This design was run with a modified .lib file in place of the original IHP SG13G2 PDK's. Gate delays, capacitances and power were changed (see the excerpt below), so these are not the results of the original IHP SG13G2. The PDK's .lef, .gds and wire RC files are unchanged.

$ cat src/rtl/disp_scan.sv
// Four-digit seven-segment scan controller: cycles the digits with a dead-time
// blanking interval before each one and honours a per-digit blank mask.
module disp_scan #(
  parameter int DIV  = 50000,
  parameter int DEAD = 4
) (
  input  logic       clk,
  input  logic       rst,
  input  logic       en,
  input  logic [6:0] seg0,
  input  logic [6:0] seg1,
  input  logic [6:0] seg2,
  input  logic [6:0] seg3,
  input  logic [3:0] blank,
  output logic       rd0,
  output logic       rd1,
  output logic       rd2,
  output logic       rd3,
  output logic [6:0] seg_n,
  output logic [1:0] slot,
  output logic       frame
);

  localparam int CW = (DIV > 1) ? $clog2(DIV) : 1;
  localparam logic [CW-1:0] CNT_LAST  = CW'(DIV - 1);
  localparam logic [CW-1:0] DEAD_LAST = CW'(DEAD - 1);
  localparam logic [CW-1:0] CNT_ONE   = CW'(1);

  typedef enum logic [1:0] {S_IDLE = 2'd0, S_DEAD = 2'd1, S_SHOW = 2'd2} state_t;

  state_t        state_r;
  logic [CW-1:0] cnt_r;
  logic [6:0]    latch_r;
  logic [3:0]    rd_r;
  logic [6:0]    seg_n_r;
  logic [1:0]    slot_r;
  logic          frame_r;
  logic [6:0]    seg_sel_s;
  logic [3:0]    rd_lit_s;

  assign rd0   = rd_r[0];
  assign rd1   = rd_r[1];
  assign rd2   = rd_r[2];
  assign rd3   = rd_r[3];
  assign seg_n = seg_n_r;
  assign slot  = slot_r;
  assign frame = frame_r;

  // Pattern of the current slot's digit and its active-low enable vector.
  always_comb begin
    seg_sel_s = 7'h00;
    case (slot_r)
      2'd0:    seg_sel_s = seg0;
      2'd1:    seg_sel_s = seg1;
      2'd2:    seg_sel_s = seg2;
      2'd3:    seg_sel_s = seg3;
      default: seg_sel_s = 7'h00;
    endcase
    rd_lit_s = ~(4'b0001 << slot_r);
  end

  // Scan state machine with registered digit and segment drives.
  always_ff @(posedge clk) begin
    if (rst || !en) begin
      // Disable behaves like reset, except the latched pattern is kept.
      state_r <= S_IDLE;
      cnt_r   <= '0;
      rd_r    <= 4'hF;
      seg_n_r <= 7'h7F;
      slot_r  <= 2'd0;
      frame_r <= 1'b0;
      if (rst) begin
        latch_r <= 7'h00;
      end else begin
        latch_r <= latch_r;
      end
    end else begin
      case (state_r)
        S_IDLE: begin
          state_r <= S_DEAD;
          cnt_r   <= '0;
          rd_r    <= 4'hF;
          seg_n_r <= 7'h7F;
          slot_r  <= 2'd0;
          frame_r <= 1'b0;
        end
        S_DEAD: begin
          frame_r <= 1'b0;
          cnt_r   <= cnt_r + CNT_ONE;
          if (cnt_r == DEAD_LAST) begin
            // Capture and drive in the same edge so the first lit cycle is correct.
            latch_r <= seg_sel_s;
            state_r <= S_SHOW;
            if (blank[slot_r]) begin
              rd_r    <= 4'hF;
              seg_n_r <= 7'h7F;
            end else begin
              rd_r    <= rd_lit_s;
              seg_n_r <= ~seg_sel_s;
            end
          end else begin
            rd_r    <= 4'hF;
            seg_n_r <= 7'h7F;
          end
        end
        S_SHOW: begin
          frame_r <= 1'b0;
          if (cnt_r == CNT_LAST) begin
            cnt_r   <= '0;
            slot_r  <= slot_r + 2'd1;
            state_r <= S_DEAD;
            rd_r    <= 4'hF;
            seg_n_r <= 7'h7F;
            frame_r <= (slot_r == 2'd3);
          end else begin
            cnt_r <= cnt_r + CNT_ONE;
            if (blank[slot_r]) begin
              rd_r    <= 4'hF;
              seg_n_r <= 7'h7F;
            end else begin
              rd_r    <= rd_lit_s;
              seg_n_r <= ~latch_r;
            end
          end
        end
        default: begin
          state_r <= S_IDLE;
          cnt_r   <= '0;
          rd_r    <= 4'hF;
          seg_n_r <= 7'h7F;
          slot_r  <= 2'd0;
          frame_r <= 1'b0;
        end
      endcase
    end
  end

endmodule

$ cat config.mk
export PLATFORM = ihp-sg13g2
export DESIGN_NAME = disp_scan
export DESIGN_NICKNAME = d
export VERILOG_FILES = /design/src/rtl/disp_scan.sv
export SDC_FILE = /design/constraint.sdc
export NUM_CORES = 1
export LEC_CHECK = 0
export ABC_AREA = 1
export BUFFER_PORTS_ARGS = -buffer_cell sg13g2_buf_2
export CAP_MARGIN = 10
export CORE_UTILIZATION = 59
export CTS_BUF_LIST = sg13g2_buf_8
export DETAILED_ROUTE_END_ITERATION = 12
export LIB_FILES = /design/modified/sg13g2_stdcell_typ_1p20V_25C.lib
export PLACE_DENSITY = 0.92
export SKIP_CTS_REPAIR_TIMING = 1
export SLEW_MARGIN = 30
export SYNTH_ARGS = -nofsm -noshare
export SYNTH_HDL_FRONTEND = slang
export SYNTH_SLANG_ARGS = --single-unit
$ cat constraint.sdc
create_clock -name clk -period 2.2 [get_ports clk]
set_input_delay 0.22 -clock clk [delete_from_list [all_inputs] [get_ports clk]]
set_output_delay 0.22 -clock clk [all_outputs]
set_load 0.02 [all_outputs]
$ cat ihp-sg13g2_excerpts/config.mk
# Excerpt of ihp-sg13g2/config.mk
# A value set with ?= is a default, which the design's own settings replace.
export DONT_USE_CELLS += \
sg13g2_lgcp_1 \
sg13g2_sighold \
sg13g2_slgcp_1 \
sg13g2_dfrbp_2
export IO_PLACER_V ?= Metal2
export IO_PLACER_H ?= Metal3
export MIN_ROUTING_LAYER    ?= Metal2
export MAX_ROUTING_LAYER    ?= Metal5
$ cat ihp-sg13g2_excerpts/tech.lef
# Excerpt of ihp-sg13g2/lef/sg13g2_tech.lef
LAYER Metal1
  TYPE ROUTING ;
  DIRECTION HORIZONTAL ;
  PITCH 0.42 ;
  WIDTH 0.16 ;
END Metal1
LAYER Metal2
  TYPE ROUTING ;
  DIRECTION VERTICAL ;
  PITCH 0.48 ;
  WIDTH 0.20 ;
END Metal2
LAYER Metal3
  TYPE ROUTING ;
  DIRECTION HORIZONTAL ;
  PITCH 0.42 ;
  WIDTH 0.20 ;
END Metal3
LAYER Metal4
  TYPE ROUTING ;
  DIRECTION VERTICAL ;
  PITCH 0.48 ;
  WIDTH 0.20 ;
END Metal4
LAYER Metal5
  TYPE ROUTING ;
  DIRECTION HORIZONTAL ;
  PITCH 0.42 ;
  WIDTH 0.20 ;
END Metal5
# Excerpt of ihp-sg13g2/lef/sg13g2_stdcell.lef
SITE CoreSite
  CLASS CORE ;
  SIZE 0.48 BY 3.78 ;
END CoreSite
$ cat ihp-sg13g2_excerpts/setRC.tcl
# Excerpt of ihp-sg13g2/setRC.tcl
# Resistance in kohm and capacitance in pF, per um of wire. Final timing uses extracted values instead.
set_layer_rc -layer Metal2 -resistance 2.53519E-03 -capacitance 1.69121E-04
set_layer_rc -layer Metal3 -resistance 1.54329E-03 -capacitance 1.82832E-04
set_layer_rc -layer Metal4 -resistance 6.31424E-04 -capacitance 1.66454E-04
set_layer_rc -layer Metal5 -resistance 6.84051E-04 -capacitance 8.57431E-05
set_wire_rc -signal -resistance 2.07259E-03 -capacitance 1.73072E-04
set_wire_rc -clock -resistance 2.48603E-03 -capacitance 1.44812E-04
$ cat ihp-sg13g2_excerpts/modified/cells.lib
/* modified .lib: these are not the original PDK's values */
/* Excerpt of the modified library that the flow read. Cells: for some kinds of gate, the type with
   the most instances after synthesis (run 1). Some cells of the worst setup path after layout (run
   1) are included. Some of that path's arcs have their delay table, with only the index points near
   the path's slews and loads. Of an arc's conditions, only those that set its delay on the path are
   kept. The other tables are samples, cut to their first index points. Everything else is left out.
   */
/* /design/modified/sg13g2_stdcell_typ_1p20V_25C.lib (modified) */
library (sg13g2_stdcell_typ_1p20V_25C) {
  delay_model : table_lookup;
  capacitive_load_unit (1,pf);
  leakage_power_unit : "1pW";
  time_unit : "1ns";
  voltage_unit : "1V";
  input_threshold_pct_fall : 50;
  input_threshold_pct_rise : 50;
  nom_voltage : 1.2;
  output_threshold_pct_fall : 50;
  output_threshold_pct_rise : 50;
  slew_lower_threshold_pct_fall : 20;
  slew_lower_threshold_pct_rise : 20;
  slew_upper_threshold_pct_fall : 80;
  slew_upper_threshold_pct_rise : 80;
  power_lut_template (POWER_7x7ds1) {
    variable_1 : input_transition_time;
    variable_2 : total_output_net_capacitance;
  }
  lu_table_template (TIMING_DELAY_7x7ds1) {
    variable_1 : input_net_transition;
    variable_2 : total_output_net_capacitance;
  }
  power_lut_template (passive_POWER_7x1ds1) {
    variable_1 : input_transition_time;
  }
  cell (sg13g2_a22oi_1) {
    area : 10.8486;
    cell_leakage_power : 362.438;
    pin (Y) {
      direction : "output";
      function : "!((A1*A2)+(B1*B2))";
      max_capacitance : 0.3;
      timing () {
        related_pin : "A1";
        timing_sense : negative_unate;
        timing_type : combinational;
        cell_rise (TIMING_DELAY_7x7ds1) {
          index_1 ("0.0186, 0.0966");
          index_2 ("0.001, 0.0234, 0.039");
          values ( \
            "0.0432602, 0.14844, 0.220593", \
            "0.0656224, 0.175085, 0.247536" \
          );
        }
      }
    }
    pin (A1) {
      direction : "input";
      capacitance : 0.00238978;
      rise_capacitance : 0.00237204;
      fall_capacitance : 0.00240752;
    }
    pin (A2) {
      direction : "input";
      capacitance : 0.00238368;
      rise_capacitance : 0.00242324;
      fall_capacitance : 0.00234413;
    }
    pin (B1) {
      direction : "input";
      capacitance : 0.00233916;
      rise_capacitance : 0.00244479;
      fall_capacitance : 0.00223354;
    }
    pin (B2) {
      direction : "input";
      capacitance : 0.00232185;
      rise_capacitance : 0.00237067;
      fall_capacitance : 0.00227304;
    }
  }
  cell (sg13g2_and2_1) {
    area : 9.072;
    cell_leakage_power : 299.99;
    pin (X) {
      direction : "output";
      function : "(A*B)";
      max_capacitance : 0.3;
      timing () {
        related_pin : "A";
        timing_sense : positive_unate;
        timing_type : combinational;
        cell_rise (TIMING_DELAY_7x7ds1) {
          index_1 ("0.0186, 0.0966");
          index_2 ("0.001, 0.0234, 0.039");
          values ( \
            "0.0364636, 0.0742951, 0.0983318", \
            "0.054168, 0.0925348, 0.11653" \
          );
        }
      }
    }
    pin (A) {
      direction : "input";
      capacitance : 0.00226288;
      rise_capacitance : 0.00226449;
      fall_capacitance : 0.00226126;
    }
    pin (B) {
      direction : "input";
      capacitance : 0.00225715;
      rise_capacitance : 0.00230465;
      fall_capacitance : 0.00220964;
    }
  }
  cell (sg13g2_buf_1) {
    area : 7.2576;
    cell_leakage_power : 166.579;
    pin (X) {
      direction : "output";
      function : "A";
      max_capacitance : 0.3;
      timing () {
        related_pin : "A";
        timing_sense : positive_unate;
        timing_type : combinational;
        cell_rise (TIMING_DELAY_7x7ds1) {
          index_1 ("0.0186, 0.0966, 0.174");
          index_2 ("0.001, 0.0234");
          values ( \
            "0.0422458, 0.0980178", \
            "0.0705282, 0.126844", \
            "0.0882198, 0.145162" \
          );
        }
      }
    }
    pin (A) {
      direction : "input";
      capacitance : 0.00224076;
      rise_capacitance : 0.0022698;
      fall_capacitance : 0.00221171;
    }
  }
  cell (sg13g2_dfrbpq_1) {
    area : 48.9888;
    cell_leakage_power : 1347.76;
    pin (Q) {
      direction : "output";
      function : "IQ";
      max_capacitance : 0.3;
      timing () {
        related_pin : "CLK";
        timing_sense : non_unate;
        timing_type : rising_edge;
        cell_rise (TIMING_DELAY_7x7ds1) {
          index_1 ("0.0186, 0.0966, 0.174");
          index_2 ("0.001, 0.0234");
          values ( \
            "0.0859716, 0.121856", \
            "0.106636, 0.142836", \
            "0.120754, 0.156888" \
          );
        }
      }
    }
    pin (CLK) {
      direction : "input";
      capacitance : 0.00232653;
      rise_capacitance : 0.00249425;
      fall_capacitance : 0.00213085;
      internal_power () {
        rise_power (passive_POWER_7x1ds1) {
          index_1 ("0.0186, 0.0966");
          values ( \
            "0.0206575, 0.0199351" \
          );
        }
      }
    }
    pin (D) {
      direction : "input";
      capacitance : 0.00119248;
      rise_capacitance : 0.00118401;
      fall_capacitance : 0.00120096;
    }
    pin (RESET_B) {
      direction : "input";
      capacitance : 0.00427279;
      rise_capacitance : 0.00428114;
      fall_capacitance : 0.00426584;
    }
    ff (IQ,IQN) {
      clear : "RESET_B'";
      clocked_on : "CLK";
      next_state : "D";
    }
  }
  cell (sg13g2_inv_1) {
    area : 5.4432;
    cell_leakage_power : 91.3546;
    pin (Y) {
      direction : "output";
      function : "!(A)";
      max_capacitance : 0.3;
    }
    pin (A) {
      direction : "input";
      capacitance : 0.00312552;
      rise_capacitance : 0.00318193;
      fall_capacitance : 0.00306912;
    }
  }
  cell (sg13g2_inv_2) {
    area : 7.2576;
    pin (Y) {
      direction : "output";
      function : "!(A)";
      max_capacitance : 0.6;
      timing () {
        related_pin : "A";
        timing_sense : negative_unate;
        timing_type : combinational;
        cell_fall (TIMING_DELAY_7x7ds1) {
          index_1 ("0.0186, 0.0966");
          index_2 ("0.001, 0.0468");
          values ( \
            "0.0134962, 0.0559002", \
            "0.0266901, 0.0914542" \
          );
        }
      }
    }
    pin (A) {
      direction : "input";
      capacitance : 0.00618562;
      rise_capacitance : 0.00629628;
      fall_capacitance : 0.00607495;
    }
  }
  cell (sg13g2_nand2_1) {
    area : 7.2576;
    cell_leakage_power : 231.55;
    pin (Y) {
      direction : "output";
      function : "!(A*B)";
      max_capacitance : 0.3;
      internal_power () {
        related_pin : "B";
        rise_power (POWER_7x7ds1) {
          index_1 ("0.0186, 0.0966");
          index_2 ("0.001, 0.0234, 0.039");
          values ( \
            "0.00285804, 0.00307421, 0.00303805", \
            "0.00263453, 0.00287476, 0.00288238" \
          );
        }
      }
    }
    pin (A) {
      direction : "input";
      capacitance : 0.00268391;
      rise_capacitance : 0.00272271;
      fall_capacitance : 0.00264512;
    }
    pin (B) {
      direction : "input";
      capacitance : 0.00276965;
      rise_capacitance : 0.00287931;
      fall_capacitance : 0.00265999;
    }
  }
  cell (sg13g2_nand4_1) {
    area : 10.8864;
    pin (Y) {
      direction : "output";
      function : "!(A*B*C*D)";
      max_capacitance : 0.3;
      timing () {
        related_pin : "A";
        timing_sense : negative_unate;
        timing_type : combinational;
        cell_fall (TIMING_DELAY_7x7ds1) {
          index_1 ("0.0186, 0.0966, 0.174, 0.3294");
          index_2 ("0.001, 0.0234");
          values ( \
            "0.0417138, 0.172433", \
            "0.0607972, 0.196736", \
            "0.0742432, 0.221004", \
            "0.0934874, 0.264862" \
          );
        }
      }
    }
    pin (A) {
      direction : "input";
      capacitance : 0.00267006;
      rise_capacitance : 0.0026993;
      fall_capacitance : 0.00264081;
    }
    pin (B) {
      direction : "input";
      capacitance : 0.00279962;
      rise_capacitance : 0.00288949;
      fall_capacitance : 0.00270973;
    }
    pin (C) {
      direction : "input";
      capacitance : 0.00281704;
      rise_capacitance : 0.00291873;
      fall_capacitance : 0.00271534;
    }
    pin (D) {
      direction : "input";
      capacitance : 0.00278939;
      rise_capacitance : 0.00290278;
      fall_capacitance : 0.002676;
    }
  }
  cell (sg13g2_nor2_1) {
    area : 7.2576;
    cell_leakage_power : 235.503;
    pin (Y) {
      direction : "output";
      function : "!(A+B)";
      max_capacitance : 0.3;
      internal_power () {
        related_pin : "B";
        rise_power (POWER_7x7ds1) {
          index_1 ("0.0186, 0.0966");
          index_2 ("0.001, 0.0234");
          values ( \
            "0.00281261, 0.00333868", \
            "0.00270757, 0.00301975" \
          );
        }
      }
    }
    pin (A) {
      direction : "input";
      capacitance : 0.00234132;
      rise_capacitance : 0.00231938;
      fall_capacitance : 0.00236327;
    }
    pin (B) {
      direction : "input";
      capacitance : 0.00224768;
      rise_capacitance : 0.00230443;
      fall_capacitance : 0.00219091;
    }
  }
  cell (sg13g2_nor2b_1) {
    area : 9.072;
    pin (Y) {
      direction : "output";
      function : "!(A+!B_N)";
      max_capacitance : 0.3;
      timing () {
        related_pin : "A";
        timing_sense : negative_unate;
        timing_type : combinational;
        cell_fall (TIMING_DELAY_7x7ds1) {
          index_1 ("0.0186, 0.0966, 0.174");
          index_2 ("0.001, 0.0234, 0.039");
          values ( \
            "0.0170546, 0.0574958, 0.0844046", \
            "0.0336018, 0.0934346, 0.122681", \
            "0.0424954, 0.120237, 0.154575" \
          );
        }
      }
    }
    pin (A) {
      direction : "input";
      capacitance : 0.00225108;
      rise_capacitance : 0.00230798;
      fall_capacitance : 0.00219418;
    }
    pin (B_N) {
      direction : "input";
      capacitance : 0.00174477;
      rise_capacitance : 0.00176802;
      fall_capacitance : 0.00172152;
    }
  }
  cell (sg13g2_o21ai_1) {
    area : 9.072;
    cell_leakage_power : 265.944;
    pin (Y) {
      direction : "output";
      function : "!((A1+A2)*B1)";
      max_capacitance : 0.3;
      timing () {
        related_pin : "A1";
        timing_sense : negative_unate;
        timing_type : combinational;
        cell_rise (TIMING_DELAY_7x7ds1) {
          index_1 ("0.0186, 0.0966");
          index_2 ("0.001, 0.0234");
          values ( \
            "0.0655047, 0.219154", \
            "0.0934413, 0.250911" \
          );
        }
      }
    }
    pin (A1) {
      direction : "input";
      capacitance : 0.00296696;
      rise_capacitance : 0.00304848;
      fall_capacitance : 0.00288545;
    }
    pin (A2) {
      direction : "input";
      capacitance : 0.00293973;
      rise_capacitance : 0.00310424;
      fall_capacitance : 0.00277522;
    }
    pin (B1) {
      direction : "input";
      capacitance : 0.00282447;
      rise_capacitance : 0.00290367;
      fall_capacitance : 0.00274528;
    }
  }
  cell (sg13g2_tiehi) {
    area : 7.2576;
    cell_leakage_power : 169.553;
    pin (L_HI) {
      direction : "output";
      function : "1";
    }
  }
  cell (sg13g2_xnor2_1) {
    area : 14.5152;
    cell_leakage_power : 381.743;
    pin (Y) {
      direction : "output";
      function : "!(A^B)";
      max_capacitance : 0.3;
      timing () {
        related_pin : "B";
        timing_sense : positive_unate;
        timing_type : combinational;
        when : "A";
        cell_rise (TIMING_DELAY_7x7ds1) {
          index_1 ("0.0966, 0.174");
          index_2 ("0.001, 0.0234");
          values ( \
            "0.0591953, 0.0995106", \
            "0.0717906, 0.112633" \
          );
        }
      }
    }
    pin (A) {
      direction : "input";
      capacitance : 0.00646506;
      rise_capacitance : 0.00650323;
      fall_capacitance : 0.00642689;
    }
    pin (B) {
      direction : "input";
      capacitance : 0.00585156;
      rise_capacitance : 0.00587605;
      fall_capacitance : 0.00582706;
    }
  }
}
Results with the modified .lib:
* Word-level counts from Yosys, hierarchy flattened *
Index checks and enable logic that the tools add are counted.

operators by class
  add/sub/neg operators = 2
  shifts and indexed selects = 1
  muxes and demuxes = 23
  multipliers = 0
  magnitude comparators = 1
  reduce and logical (&&, ||, !) cells = 10
  equal/unequal tests = 10
  divide/modulo/power cells = 0
  bitwise gates (word level) = 6

operators by type and width
  cell                                                        number
  two-way mux 7 bit                                           8
  case mux 16 bit (2 select lines)                            1
  case mux 7 bit (4 select lines)                             1
  adder 16 x 1 -> 16 bit, second input constant               1
  equality test 16 bit, second input constant                 1
  equality test 16 x 2 -> 1 bit, second input constant        1
  two-way mux 16 bit                                          1
  NOT 7 bit                                                   2
  case mux 7 bit (2 select lines)                             1
  two-way mux 4 bit                                           3
  case mux 4 bit (2 select lines)                             1
  equality test 2 bit, second input constant                  3
  two-way mux 2 bit                                           3
  inequality test 2 bit, second input constant                3
  case mux 2 bit (3 select lines)                             1
  equality test 2 x 1 -> 1 bit, second input constant         2
  zero test 2 bit                                             2
  NOT 4 bit                                                   1
  case mux 2 bit (2 select lines)                             1
  AND reduction 2 bit                                         2
  nonzero test 2 bit                                          2
  << shifter 1 x 2 -> 4 bit, first input constant             1
  less-than comparator 2 x 3 -> 1 bit, second input constant  1
  NOT 1 bit                                                   3
  other kinds (7)                                             7

word-level totals
  latch bits = 0
  input bits = 35
  bits in writable memories = 0
  word-level logic and storage cells = 60
  register bits = 39
  memories kept = 0
  output and inout bits = 14
  memory bits (read-only) = 0

* Logic depth before layout (Yosys ltp) *
Gate-level depths: netlist (run 1).

  depth in word-level cells = 6
  depth in mapped cells = 10
  gate-level depth less buffers = 10

* Worst setup path before layout (run 1) *
No wires, ideal clock.

  path type = flip-flop to flip-flop
  start point = register cnt_r[2]
  end point = register cnt_r[15]
  slack = 1.449 ns
  data required time = 2.136 ns
  stages on the path, launching flop included = 9
  setup time = 0.064 ns
  period minus slack after synthesis = 0.751 ns
  arrival = 0.688 ns
  path buffers = 0
  cells stage by stage = dfrbpq_1 inv_2 nor3_2 nand4_1 nor3_2 nand4_1 nor3_2 xnor2_1 nor2b_1

between the ends
  longest elaborated chain between the ends = 3
  elaborated cells on any way between the ends = 4
  those cells by class = add/sub: 1; eq/ne: 1; mux: 2

RTL lines
  element                                                                line          RTL
  start, declared                                                        32            logic [CW-1:0] cnt_r;
  start signal, assigned                                                 89            cnt_r <= cnt_r + CNT_ONE;
  start signal, assigned                                                 116           cnt_r <= cnt_r + CNT_ONE;
  adder 16 x 1 -> 16 bit / equality test 16 bit (equally long branches)  89, 116, 108
  two-way mux 16 bit                                                     108           if (cnt_r == CNT_LAST) begin
  case mux 16 bit (2 select lines) (*)                                   78            case (state_r)

Mark *: on every way between the ends. The rest lies on a longest branch, timed or not.
A chain may end at the register's enable or synchronous reset.

* Worst setup path after layout (run 1) *
Ends and elaborated chain as after synthesis.

* Use of the excerpt's cells after synthesis (run 1) *
cells by type
  cell type                      number  total area (um^2)
  dfrbpq_1                       39      1910.6
  nor2_1                         33      239.5
  inv_1                          30      163.3
  nand2_1                        27      196.0
  a22oi_1                        16      173.6
  and2_1                         10      90.7
  o21ai_1                        9       81.6
  nand4_1                        7       76.2
  xnor2_1                        2       29.0
  nor2b_1                        2       18.1
  buf_1                          2       14.5
  inv_2                          2       14.5
  tiehi                          1       7.3
  types not in the excerpt (12)  43      475.4
  all cells                      223     3490.3

* Cell delays on the worst setup path of the routed design (run 1) *
Extracted parasitics: loads include the wires, and delays are computed at the effective capacitance, not at the whole load.

launch
  path type = flip-flop to flip-flop
  clock arrival at the launching flip-flop = 0.1379 ns

arcs
  cell type  pins      transitions   wire delay to the input (ns)  input transition (ns)  load capacitance (pF)  cell delay (ns)
  dfrbpq_1   CLK -> Q  rise -> rise  0.0000                        0.0206                 0.0165                 0.1112
  inv_2      A -> Y    rise -> fall  0.0003                        0.0413                 0.0085                 0.0253
  nor3_2     A -> Y    fall -> rise  0.0001                        0.0173                 0.0251                 0.1380
  nand4_1    A -> Y    rise -> fall  0.0003                        0.1450                 0.0086                 0.1173
  nor3_2     C -> Y    fall -> rise  0.0000                        0.1020                 0.0094                 0.0858
  nand4_1    A -> Y    rise -> fall  0.0001                        0.0805                 0.0183                 0.1607
  nor3_2     C -> Y    fall -> rise  0.0003                        0.1672                 0.0123                 0.1082
  xnor2_1    B -> Y    rise -> rise  0.0001                        0.0992                 0.0040                 0.0650
  nor2b_1    A -> Y    rise -> fall  0.0000                        0.0438                 0.0023                 0.0251

at the end point
  arrival = 0.9757 ns
  data required time = 2.2766 ns
  slack = 1.3009 ns

Results with the modified .lib:
==> results.py, run 1 <==
metrics = {
    "setup_path": {
        "critical_path.startpoint_type": "flop",
        "critical_path.slowest_cell": "sg13g2_nand4_1",
        "worstRegToRegCells": 8,
        "cp_top_family": "simple AND/OR/NAND/NOR gates",
        "crit-reg2reg-capture": "cnt_r[15]$_SDFF_PP0_",
        "worstPathRequired_ps": 2280,
        "timing.critical_path.slowest_cell_delay_ps": 160,
        "cp_common_cell": "sg13g2_nor3_2",
        "timing.critical_path.buf_inv": 1,
        "worstPathArrival_ps": 980,
        "worstPathMaxFanout": 6,
        "setup_crit_end_kind": "flop",
        "timing.setup.critical_path_class": "flop to flop",
        "reg_to_reg_setup_timing_slack_ps": 1300,
        "critical_r2r_launch": "cnt_r[2]$_SDFF_PP0_",
        "crit_chain": "inv_2, nor3_2, nand4_1, nor3_2, nand4_1, nor3_2, xnor2_1, nor2b_1",
    },
    "die": {
        "area_of_the_core_sq_um": 5481,
        "core.rowCount": 19,
        "floorplan.io_pins": 49,
        "initial_utilization": 0.6369,
        "tap_cells": 0,
        "dieArea_sq_um": 12530,
        "dieHeight_um": 111.9,
        "dieWidth_um": 111.9,
    },
    "global_routing": {
        "track_usage": 0.08615,
        "via_count_of_the_first_global_routing_pass": 1911,
        "grt_remaining_overflow": 0,
        "maximum_number_of_pins_on_one_net_before_global_route_repair": 9,
        "wire_length_of_the_first_global_routing_pass_mm": 11.71,
        "grt_antenna_before_repair": 0,
    },
    "status": {
        "outcome": "finished clean",
    },
    "clock_network": {
        "cts_tree": "built",
        "cts_buffer_depth": 2,
        "numClockSinks": 39,
        "cts_inserted_buffers": 9,
        "clock_tree.root_cell": "sg13g2_buf_8",
        "path_clk_slew_ps": 20,
        "maximum_level_of_the_cts_h_tree": 3,
        "clk_latency_ps": 140,
    },
    "drt": {
        "average_vias_per_placed_instance": 5.633,
        "first_pass_iters": 4,
        "detail_route.iter0.violations": 61,
        "totalWireLength_mm": 7.184,
        "detailroute.via_count": 1825,
        "drcViolationCount": 0,
        "routedWlPerCell_um": 22.17,
        "drt.antenna.violating_nets": 0,
        "routedLengthmetal2_mm": 3.587,
        "metal4WireLength_um": 401,
        "metal3RoutedLength_mm": 3.190,
    },
    "placement": {
        "place_worst_setup_slack_ps": 1266,
        "place_congestion": 0.5054,
        "place.port_buffers": 48,
        "hpwl_mm": 5.805,
        "placed_cells": 314,
    },
    "sta": {
        "final-setup-viol-count": 0,
        "worstMarginPinSlew_ps": 214.5,
        "finalCriticalPeriod_ps": 899.1,
        "final-max-slew-violation-count": 0,
        "number_of_max_fanout_violations_in_the_final_report": 0,
        "fin_hold_ws_ps": 149.5,
        "finalSetupTns_ps": 0,
        "fin_skew_ps": 2.940,
        "timing.fmax_ghz": 1.112,
        "setup_slack_ps": 1301,
        "grt_setup_unrepaired": "no",
        "timing.slew.headroom": 0.9145,
        "layout_worst_path_cycle_share": 0.4087,
        "hold_viol_final": 0,
    },
    "finish": {
        "synthToLayoutAreaGrowth_pct": 27.65,
        "fillCellCount": 231,
        "fin_cells": 324,
        "drive_gt1_frac": 0.2068,
        "regArea_sq_um": 1911,
        "post-route-util": 0.8130,
        "n_antenna_cell": 0,
        "multiInputGateArea_sq_um": 1381,
        "nNetsFinal": 360,
    },
    "pwr": {
        "intPower_mw": 2.245,
        "cellLeakagePower_nw": 226.9,
        "vdd_ir_drop_max_mv": 4.618,
        "power_frac_clock": 0.252,
        "power_frac_seq": 0.719,
        "switching_share": 0.08048,
        "power_per_cell_area_nw_per_um2": 547.9,
        "power.switching_mw": 0.1965,
        "power_frac_comb": 0.029,
    },
    "hold_path": {
        "hold_path_startpoint": "cnt_r[0]$_SDFF_PP0_",
        "timing.hold.worst_endpoint": "cnt_r[0]$_SDFF_PP0_",
        "hold_path.class": "flop to flop",
        "min_delay_path_depth": 1,
    },
    "synthesis": {
        "mappedNetlistArea_sq_um": 3491,
        "synth_warn": 1,
        "synth_seq_area_share": 0.5474,
        "synth-main-ff-cell": "sg13g2_dfrbpq_1",
        "post_synth.cell_area_avg_sq_um": 15.65,
        "synthDistinctLibCells": 25,
        "synthCells": 223,
        "synth.ff_latch_count": 39,
    },
    "flow_run": {
        "cap_violations": 0,
    },
}
cell families (layout without fill, tap and decap cells):
logic type / count (synthesis) / count (layout) / share of synthesized area
flops: 39 / 39 / 0.5474
other cells: 1 / 39 / 0.002079
xor+xnor: 2 / 2 / 0.008317
compound gates: 34 / 34 / 0.1007
buf+inv: 34 / 97 / 0.05510
simple gates: 113 / 113 / 0.2864
Yosys cell counts, types with 2 or more instances:
master | number | share of area
sg13g2_a21oi_1 | 6 | 0.016
sg13g2_a221oi_1 | 2 | 0.0083
sg13g2_a22oi_1 | 16 | 0.050
sg13g2_and2_1 | 10 | 0.026
sg13g2_buf_1 | 2 | 0.0042
sg13g2_dfrbpq_1 | 39 | 0.55
sg13g2_inv_1 | 30 | 0.047
sg13g2_inv_2 | 2 | 0.0042
sg13g2_nand2_1 | 27 | 0.056
sg13g2_nand2b_1 | 3 | 0.0078
sg13g2_nand3_1 | 6 | 0.016
sg13g2_nand4_1 | 7 | 0.022
sg13g2_nor2_1 | 33 | 0.069
sg13g2_nor2b_1 | 2 | 0.0052
sg13g2_nor3_1 | 13 | 0.034
sg13g2_nor3_2 | 4 | 0.019
sg13g2_nor4_1 | 3 | 0.0094
sg13g2_nor4_2 | 2 | 0.012
sg13g2_o21ai_1 | 9 | 0.023
sg13g2_xnor2_1 | 2 | 0.0083
registers in the layout, summed over array words and instances (netlist names):
signal,cells
rd_r,4
slot,2
state_r,2
seg_n,7
frame,1
latch_r,7
cnt_r,16
power by group through the flow:
stage,clock [mW],sequential (mW),combinational (mW)
floorplan,0,1.77,0.0294
global placement,0,1.77,0.0663
detailed placement,0,1.77,0.0679
CTS,0.623,1.76,0.0687
global route,0.658,1.75,0.0776
finish,0.616,1.76,0.0702
final cells by class:
class | count | share of cell area
multi-input cells | 149 | 0.3099
inverters | 32 | 0.03990
tie cells | 39 | 0.06352
clock buffers | 9 | 0.04764
repair buffers | 55 | 0.1091
flip-flops and latches | 39 | 0.4287
clock inverters | 1 | 0.001221
metal layers:
metal,global-route usage,share of wire,up-vias
Metal5,0,0.00056,-
Metal4,0.003083,0.056,2
Metal1,-,-,944
Metal2,0.2139,0.50,815
Metal3,0.1374,0.44,64
stage by stage:
stage | cell area, sq um | total power [mW]
after global routing | 4456 | 2.491
after CTS | 4456 | 2.447
after detailed placement | 4238 | 1.835
after floorplan | 3767 | 1.798
final | 4456 | 2.442
after global placement | 4238 | 1.833
how the worst max path moves through the flow:
stage | startpoint | end | slack [ps] | cells after the start
after floorplan | cnt_r[2]$_SDFF_PP0_ | cnt_r[15]$_SDFF_PP0_ | 1450 | 8
after global placement | en | cnt_r[13]$_SDFF_PP0_ | 1280 | 8
after detailed placement | en | cnt_r[13]$_SDFF_PP0_ | 1270 | 8
after CTS | cnt_r[1]$_SDFF_PP0_ | cnt_r[15]$_SDFF_PP0_ | 1300 | 8
after global routing | cnt_r[1]$_SDFF_PP0_ | cnt_r[15]$_SDFF_PP0_ | 1170 | 8
final | cnt_r[2]$_SDFF_PP0_ | cnt_r[15]$_SDFF_PP0_ | 1300 | 8
cell usage in the layout (no fill, tap or decap), types with 9 or more instances in the layout:
cell type / count
sg13g2_buf_2: 48
sg13g2_dfrbpq_1: 39
sg13g2_tiehi: 39
sg13g2_nor2_1: 33
sg13g2_inv_1: 31
sg13g2_nand2_1: 27
sg13g2_a22oi_1: 16
sg13g2_nor3_1: 13
sg13g2_and2_1: 10
sg13g2_o21ai_1: 9
sg13g2_buf_8: 9
worst register-to-register path: stages (launching register included):
cell and delay [ps]:
sg13g2_dfrbpq_1 110, sg13g2_inv_2 30, sg13g2_nor3_2 140, sg13g2_nand4_1 120, sg13g2_nor3_2 90, sg13g2_nand4_1 160
sg13g2_nor3_2 110, sg13g2_xnor2_1 70, sg13g2_nor2b_1 30
Note: power is estimated with default switching activity, not from simulation.
==> inputs of run 2 (changes only) <==
--- a/config.mk
+++ b/config.mk
@@ -8,11 +8,11 @@
 export ABC_AREA = 1
 export BUFFER_PORTS_ARGS = -buffer_cell sg13g2_buf_2
 export CAP_MARGIN = 10
-export CORE_UTILIZATION = 59
+export CORE_UTILIZATION = 55
 export CTS_BUF_LIST = sg13g2_buf_8
 export DETAILED_ROUTE_END_ITERATION = 12
 export LIB_FILES = /design/modified/sg13g2_stdcell_typ_1p20V_25C.lib
-export PLACE_DENSITY = 0.92
+export PLACE_DENSITY = 0.87
 export SKIP_CTS_REPAIR_TIMING = 1
 export SLEW_MARGIN = 30
 export SYNTH_ARGS = -nofsm -noshare
==> constraint.sdc (replaced) <==
create_clock -name clk -period 0.88 [get_ports clk]
set_input_delay 0.088 -clock clk [delete_from_list [all_inputs] [get_ports clk]]
set_output_delay 0.088 -clock clk [all_outputs]
set_load 0.02 [all_outputs]
Results with the modified .lib:
==> run 2 against run 1 <==
Against the previous run:
- first-iteration DRC count increased by 21%
- power increased to 2.5 times the previous value
- non-clock buffer count increased by 18
- final area increased by 4.2%
- hold slack got worse by 64 ps
==> results.py, run 2 (synthesis gave the netlist of run 1 again) <==
metrics = {
    "status": {
        "outcome": "finished clean",
    },
    "placement": {
        "place.port_buffers": 48,
        "place_worst_setup_slack_ps": -38.39,
        "placed_cells": 320,
        "place_congestion": 0.5237,
        "postPlaceCellArea_sq_um": 4286,
        "hpwl_mm": 5.791,
    },
    "pwr": {
        "vdd_ir_drop_max_mv": 11.85,
        "cellLeakagePower_nw": 281.8,
        "power_per_cell_area_nw_per_um2": 1318,
    },
    "setup_path": {
        "cp_top_family": "simple AND/OR/NAND/NOR gates",
        "setup_crit_end_kind": "flop",
        "critical_path.slowest_cell": "sg13g2_o21ai_1",
        "cp_common_cell": "sg13g2_nor4_2",
        "timing.setup.critical_path_class": "flop to flop",
        "timing.critical_path.buf_inv": 2,
        "timing.critical_path.slowest_cell_delay_ps": 140,
        "worstPathArrival_ps": 930,
        "crit_chain": "nor2_2, inv_1, nor4_2, nand4_1, buf_4, nor4_2, nand2b_2, o21ai_1",
        "worstPathMaxFanout": 7,
        "worstPathRequired_ps": 940,
        "critical_path.startpoint_type": "flop",
    },
    "hold_path": {
        "hold_path.class": "primary input to flop",
    },
    "sta": {
        "final-setup-viol-count": 0,
        "setup_slack_ps": 3.442,
        "hold_viol_final": 0,
        "final-max-slew-violation-count": 0,
        "worstMarginPinSlew_ps": 176.8,
        "fin_skew_ps": 3.055,
        "grt_setup_unrepaired": "yes",
        "timing.fmax_ghz": 1.141,
        "finalSetupTns_ps": 0,
        "number_of_max_fanout_violations_in_the_final_report": 0,
        "timing.slew.headroom": 0.9295,
        "fin_hold_ws_ps": 85.45,
        "layout_worst_path_cycle_share": 0.9961,
        "finalCriticalPeriod_ps": 876.6,
    },
    "finish": {
        "synthToLayoutAreaGrowth_pct": 32.95,
        "register_with_the_most_flip_flops": "cnt_r",
        "final_common_cell": "sg13g2_buf_2",
        "fin_cells": 342,
        "n_antenna_cell": 0,
        "largest_register_ffs": 16,
        "most-common-layout-cells": "50 x sg13g2_buf_2, 39 x sg13g2_tiehi, 33 x sg13g2_dfrbpq_1, 30 x sg13g2_inv_1, 29 x sg13g2_nor2_1",
        "drive_gt1_frac": 0.2456,
        "fin_area_sq_um": 4641,
        "nNetsFinal": 378,
    },
    "global_routing": {
        "grt_remaining_overflow": 0,
        "grt_antenna_before_repair": 0,
        "wire_length_of_the_first_global_routing_pass_mm": 11.79,
        "track_usage": 0.08123,
        "via_count_of_the_first_global_routing_pass": 1903,
        "maximum_number_of_pins_on_one_net_before_global_route_repair": 9,
    },
    "drt": {
        "totalWireLength_mm": 7.517,
        "detailroute.via_count": 1846,
        "drt.antenna.violating_nets": 0,
        "detail_route.iter0.violations": 74,
        "average_vias_per_placed_instance": 5.398,
        "first_pass_iters": 4,
        "drcViolationCount": 0,
        "routedWlPerCell_um": 21.98,
    },
    "clock_network": {
        "clock_tree.root_cell": "sg13g2_buf_8",
        "clk_latency_ps": 140,
        "maximum_level_of_the_cts_h_tree": 3,
        "numClockSinks": 39,
        "cts_buffer_depth": 2,
        "cts_tree": "built",
        "cts_inserted_buffers": 9,
        "path_clk_slew_ps": 20,
    },
    "die": {
        "core.rowCount": 20,
        "initial_utilization": 0.5830,
        "dieArea_sq_um": 13150,
        "area_of_the_core_sq_um": 5988,
        "tap_cells": 0,
        "dieWidth_um": 114.7,
        "floorplan.io_pins": 49,
        "dieHeight_um": 114.7,
    },
    "flow_run": {
        "cap_violations": 0,
    },
}
-- run 2: final cells by class --
type,count,area [sq um]
sequential,39,1921
multi-input combinational,149,1408
fill,269,1346
timing repair buffer,73,627.8
tie,39,283.0
clock buffer,9,212.3
inverter,32,183.3
clock inverter,1,5.443
-- run 2: worst paths after layout --
kind / from / end / slack (ps) / cells after the start
max: cnt_r[4]$_SDFF_PP0_ / latch_r[4]$_SDFFCE_PP0P_ / 3 / 8
min: blank[2] / rd_r[2]$_SDFF_PP1_ / 90 / 3
max reg2reg: cnt_r[4]$_SDFF_PP0_ / latch_r[4]$_SDFFCE_PP0P_ / 3 / 8
min reg2reg: cnt_r[0]$_SDFF_PP0_ / cnt_r[0]$_SDFF_PP0_ / 150 / 1
-- run 2: stage by stage --
stage,power [mW],utilization
final,6.118,0.7752
after global placement,4.585,0.7158
after global routing,6.221,0.7752
after floorplan,4.495,-
after CTS,6.126,0.7521
after detailed placement,4.589,0.7158
-- run 2: where the power goes --
group          switching, mW  total (mW)  internal [mW]
clock network          0.416        1.55           1.13
registers            0.00274        4.39           4.39
logic                 0.0810       0.180         0.0988
-- run 2: worst register-to-register path, stage delays in order, from the launching register on --
cell	delay, ps
sg13g2_dfrbpq_2	100
sg13g2_nor2_2	40
sg13g2_inv_1	30
sg13g2_nor4_2	110
sg13g2_nand4_1	90
sg13g2_buf_4	80
sg13g2_nor4_2	100
sg13g2_nand2b_2	110
sg13g2_o21ai_1	140
-- run 2: routing by layer --
layer	vias up	GRT usage	wire [um]
Metal2	803	0.2077	4096
Metal5	-	0	0
Metal3	64	0.1268	3135
Metal1	979	-	-
Metal4	0	0	285
==> inputs of run 3 (changes only) <==
--- a/config.mk
+++ b/config.mk
@@ -5,14 +5,13 @@
 export SDC_FILE = /design/constraint.sdc
 export NUM_CORES = 1
 export LEC_CHECK = 0
-export ABC_AREA = 1
 export BUFFER_PORTS_ARGS = -buffer_cell sg13g2_buf_2
 export CAP_MARGIN = 10
-export CORE_UTILIZATION = 55
+export CORE_UTILIZATION = 57
 export CTS_BUF_LIST = sg13g2_buf_8
 export DETAILED_ROUTE_END_ITERATION = 12
 export LIB_FILES = /design/modified/sg13g2_stdcell_typ_1p20V_25C.lib
-export PLACE_DENSITY = 0.87
+export PLACE_DENSITY = 0.88
 export SKIP_CTS_REPAIR_TIMING = 1
 export SLEW_MARGIN = 30
 export SYNTH_ARGS = -nofsm -noshare
Results with the modified .lib:
==> run 3 against run 2 <==
Against the previous run:
- die area increased by 6.1%
- highest routed layer unchanged
- wire length decreased by 4.0%
- non-clock buffer count down 10
- synthesized cell count down 1.8%
- critical path depth fell by 3
- clock power about the same
- clock skew about the same
- hold slack got worse by 10 ps
- register-to-register slack gained 110 ps
==> results.py, run 3 <==
metrics = {
    "synthesis": {
        "synth.ff_latch_count": 39,
        "mappedNetlistArea_sq_um": 3935,
        "synthTopCellsByArea": "sg13g2_dfrbpq_1 49%, sg13g2_mux4_1 7.7%, sg13g2_nand4_1 4.4%",
        "post_synth.cell_area_avg_sq_um": 17.97,
        "synthCells": 219,
        "synth_most_common_cell": "sg13g2_dfrbpq_1",
        "synth_area_leader_cell": "sg13g2_dfrbpq_1",
        "synthDistinctLibCells": 30,
        "synth_seq_area_share": 0.4855,
        "synth_top_area_share": 0.4855,
        "synth_warn": 1,
        "synth-main-ff-cell": "sg13g2_dfrbpq_1",
        "synthTopCellsByCount": "39 x sg13g2_dfrbpq_1, 18 x sg13g2_nand2b_1, 16 x sg13g2_nand4_1, 16 x sg13g2_nor2b_1, 15 x sg13g2_nor2_1",
    },
    "pwr": {
        "power_per_cell_area_nw_per_um2": 1265,
        "power_frac_clock": 0.254,
        "power_frac_comb": 0.034,
        "switching_share": 0.08542,
        "intPower_mw": 5.651,
        "power_frac_seq": 0.712,
        "vdd_ir_drop_max_mv": 13.09,
        "cellLeakagePower_nw": 357.9,
        "design_power_total_mw": 6.179,
        "power.switching_mw": 0.5278,
    },
    "sta": {
        "grt_setup_unrepaired": "no",
        "fin_skew_ps": 3.019,
        "final-max-slew-violation-count": 0,
        "worstMarginPinSlew_ps": 227.0,
        "number_of_max_fanout_violations_in_the_final_report": 0,
        "hold_viol_final": 0,
        "timing.slew.headroom": 0.9095,
        "layout_worst_path_cycle_share": 0.8735,
        "finalSetupTns_ps": 0,
        "final-setup-viol-count": 0,
        "finalCriticalPeriod_ps": 768.7,
        "timing.fmax_ghz": 1.301,
    },
    "die": {
        "dieHeight_um": 118.1,
        "initial_utilization": 0.6005,
        "dieArea_sq_um": 13950,
        "core.rowCount": 21,
        "floorplan.io_pins": 49,
        "tap_cells": 0,
        "area_of_the_core_sq_um": 6554,
        "dieWidth_um": 118.1,
    },
    "finish": {
        "n_antenna_cell": 0,
        "fillCellCount": 276,
        "most-common-layout-cells": "52 x sg13g2_buf_2, 39 x sg13g2_dfrbpq_1, 39 x sg13g2_tiehi, 18 x sg13g2_nand2b_1",
        "final_common_cell": "sg13g2_buf_2",
        "largest_register_ffs": 16,
        "nNetsFinal": 353,
        "synthToLayoutAreaGrowth_pct": 24.11,
        "fin_area_sq_um": 4884,
        "register_with_the_most_flip_flops": "cnt_r",
        "drive_gt1_frac": 0.2082,
    },
    "placement": {
        "postPlaceCellArea_sq_um": 4643,
        "hpwl_mm": 5.651,
        "place_congestion": 0.5289,
        "place.port_buffers": 48,
    },
    "global_routing": {
        "wire_length_of_the_first_global_routing_pass_mm": 11.46,
        "grt_antenna_before_repair": 0,
        "via_count_of_the_first_global_routing_pass": 1909,
        "track_usage": 0.07470,
        "grt_remaining_overflow": 0,
        "maximum_number_of_pins_on_one_net_before_global_route_repair": 9,
    },
    "setup_path": {
        "worstPathRequired_ps": 960,
        "setup_crit_end_kind": "flop",
        "timing.setup.critical_path_class": "flop to flop",
        "worstPathMaxFanout": 7,
        "worstPathArrival_ps": 850,
        "critical_path.startpoint_type": "flop",
    },
    "clock_network": {
        "cts_tree": "built",
        "cts_inserted_buffers": 9,
        "numClockSinks": 39,
        "cts_buffer_depth": 2,
        "path_clk_slew_ps": 20,
        "clk_latency_ps": 140,
        "maximum_level_of_the_cts_h_tree": 3,
        "clock_tree.root_cell": "sg13g2_buf_8",
    },
    "hold_path": {
        "hold_path.class": "primary input to flop",
    },
    "drt": {
        "detailroute.via_count": 1767,
        "first_pass_iters": 4,
        "routedWlPerCell_um": 22.77,
        "drcViolationCount": 0,
        "drt.antenna.violating_nets": 0,
        "detail_route.iter0.violations": 85,
        "totalWireLength_mm": 7.218,
        "average_vias_per_placed_instance": 5.574,
    },
    "status": {
        "outcome": "finished clean",
    },
    "flow_run": {
        "cap_violations": 0,
    },
}
run 3: stage by stage:
| stage | hold slack, ps | util | setup WS (ps) | instances |
|---|---|---|---|---|
| after floorplan | 158.1 | - | 135.2 | 257 |
| after global placement | 174.3 | 0.7085 | 124.8 | 305 |
| after detailed placement | 177.0 | 0.7085 | 74.34 | 305 |
| after CTS | 70.90 | 0.7417 | 71.84 | 315 |
| after global routing | 72.13 | 0.7453 | 9.693 | 317 |
| final | 75.18 | 0.7453 | 111.3 | 317 |
run 3: worst paths after layout:
kind,startpoint,end,slack [ps],cells past startpoint
worst max-delay path,cnt_r[13]$_SDFF_PP0_,latch_r[1]$_SDFFCE_PP0P_,110,5
worst min register to register,cnt_r[0]$_SDFF_PP0_,cnt_r[0]$_SDFF_PP0_,180,1
worst min-delay path,blank[1],rd_r[1]$_SDFF_PP1_,80,3
worst max register to register,cnt_r[13]$_SDFF_PP0_,latch_r[1]$_SDFFCE_PP0P_,110,5
run 3: cell families (layout without fill, tap and decap cells):
family                    count (synthesis)  after routing  share of synthesized area
AOI/OAI and AO/OA                        18             18                    0.04287
xor gates and xnor gates                 11             11                    0.04057
buffers and inverters                    20             80                    0.03596
DFF                                      39             39                     0.4855
muxes                                    15             15                     0.1097
other                                     1             39                   0.001844
and+or+nand+nor                         115            115                     0.2835
run 3: layout make-up:
class                           instances  area, sq um  share of cell area
Sequential cell                        39         1911              0.3912
Multi-Input combinational cell        159         1883              0.3856
Timing Repair Buffer                   63        551.6              0.1129
Tie cell                               39        283.0             0.05795
Clock buffer                            9        212.3             0.04346
Inverter                                7        38.10            0.007801
Clock inverter                          1        5.443            0.001114
run 3: power by group through the flow:
| stage | clock, mW | sequential (mW) | combinational [mW] |
|---|---|---|---|
| global route | 1.66 | 4.40 | 0.227 |
| finish | 1.57 | 4.40 | 0.210 |
| global placement | 0 | 4.43 | 0.200 |
| CTS | 1.59 | 4.40 | 0.204 |
| floorplan | 0 | 4.43 | 0.105 |
| detailed placement | 0 | 4.43 | 0.204 |
run 3: per-layer routing:
metal   part of all wire  global-route usage  vias up  routed length [um]
Metal3              0.42              0.1129       20                3067
Metal5                 0                   0        -                   0
Metal4             0.013                   0        0                  95
Metal1                 -                   -      973                   -
Metal2              0.56              0.1965      774                4055
run 3: critical path, stage by stage, from the launching register on:
cell and delay (ps):
sg13g2_dfrbpq_1 110, sg13g2_nor4_2 150, sg13g2_nand2_2 80, sg13g2_nor4_1 120, sg13g2_buf_2 150, sg13g2_mux2_1 90
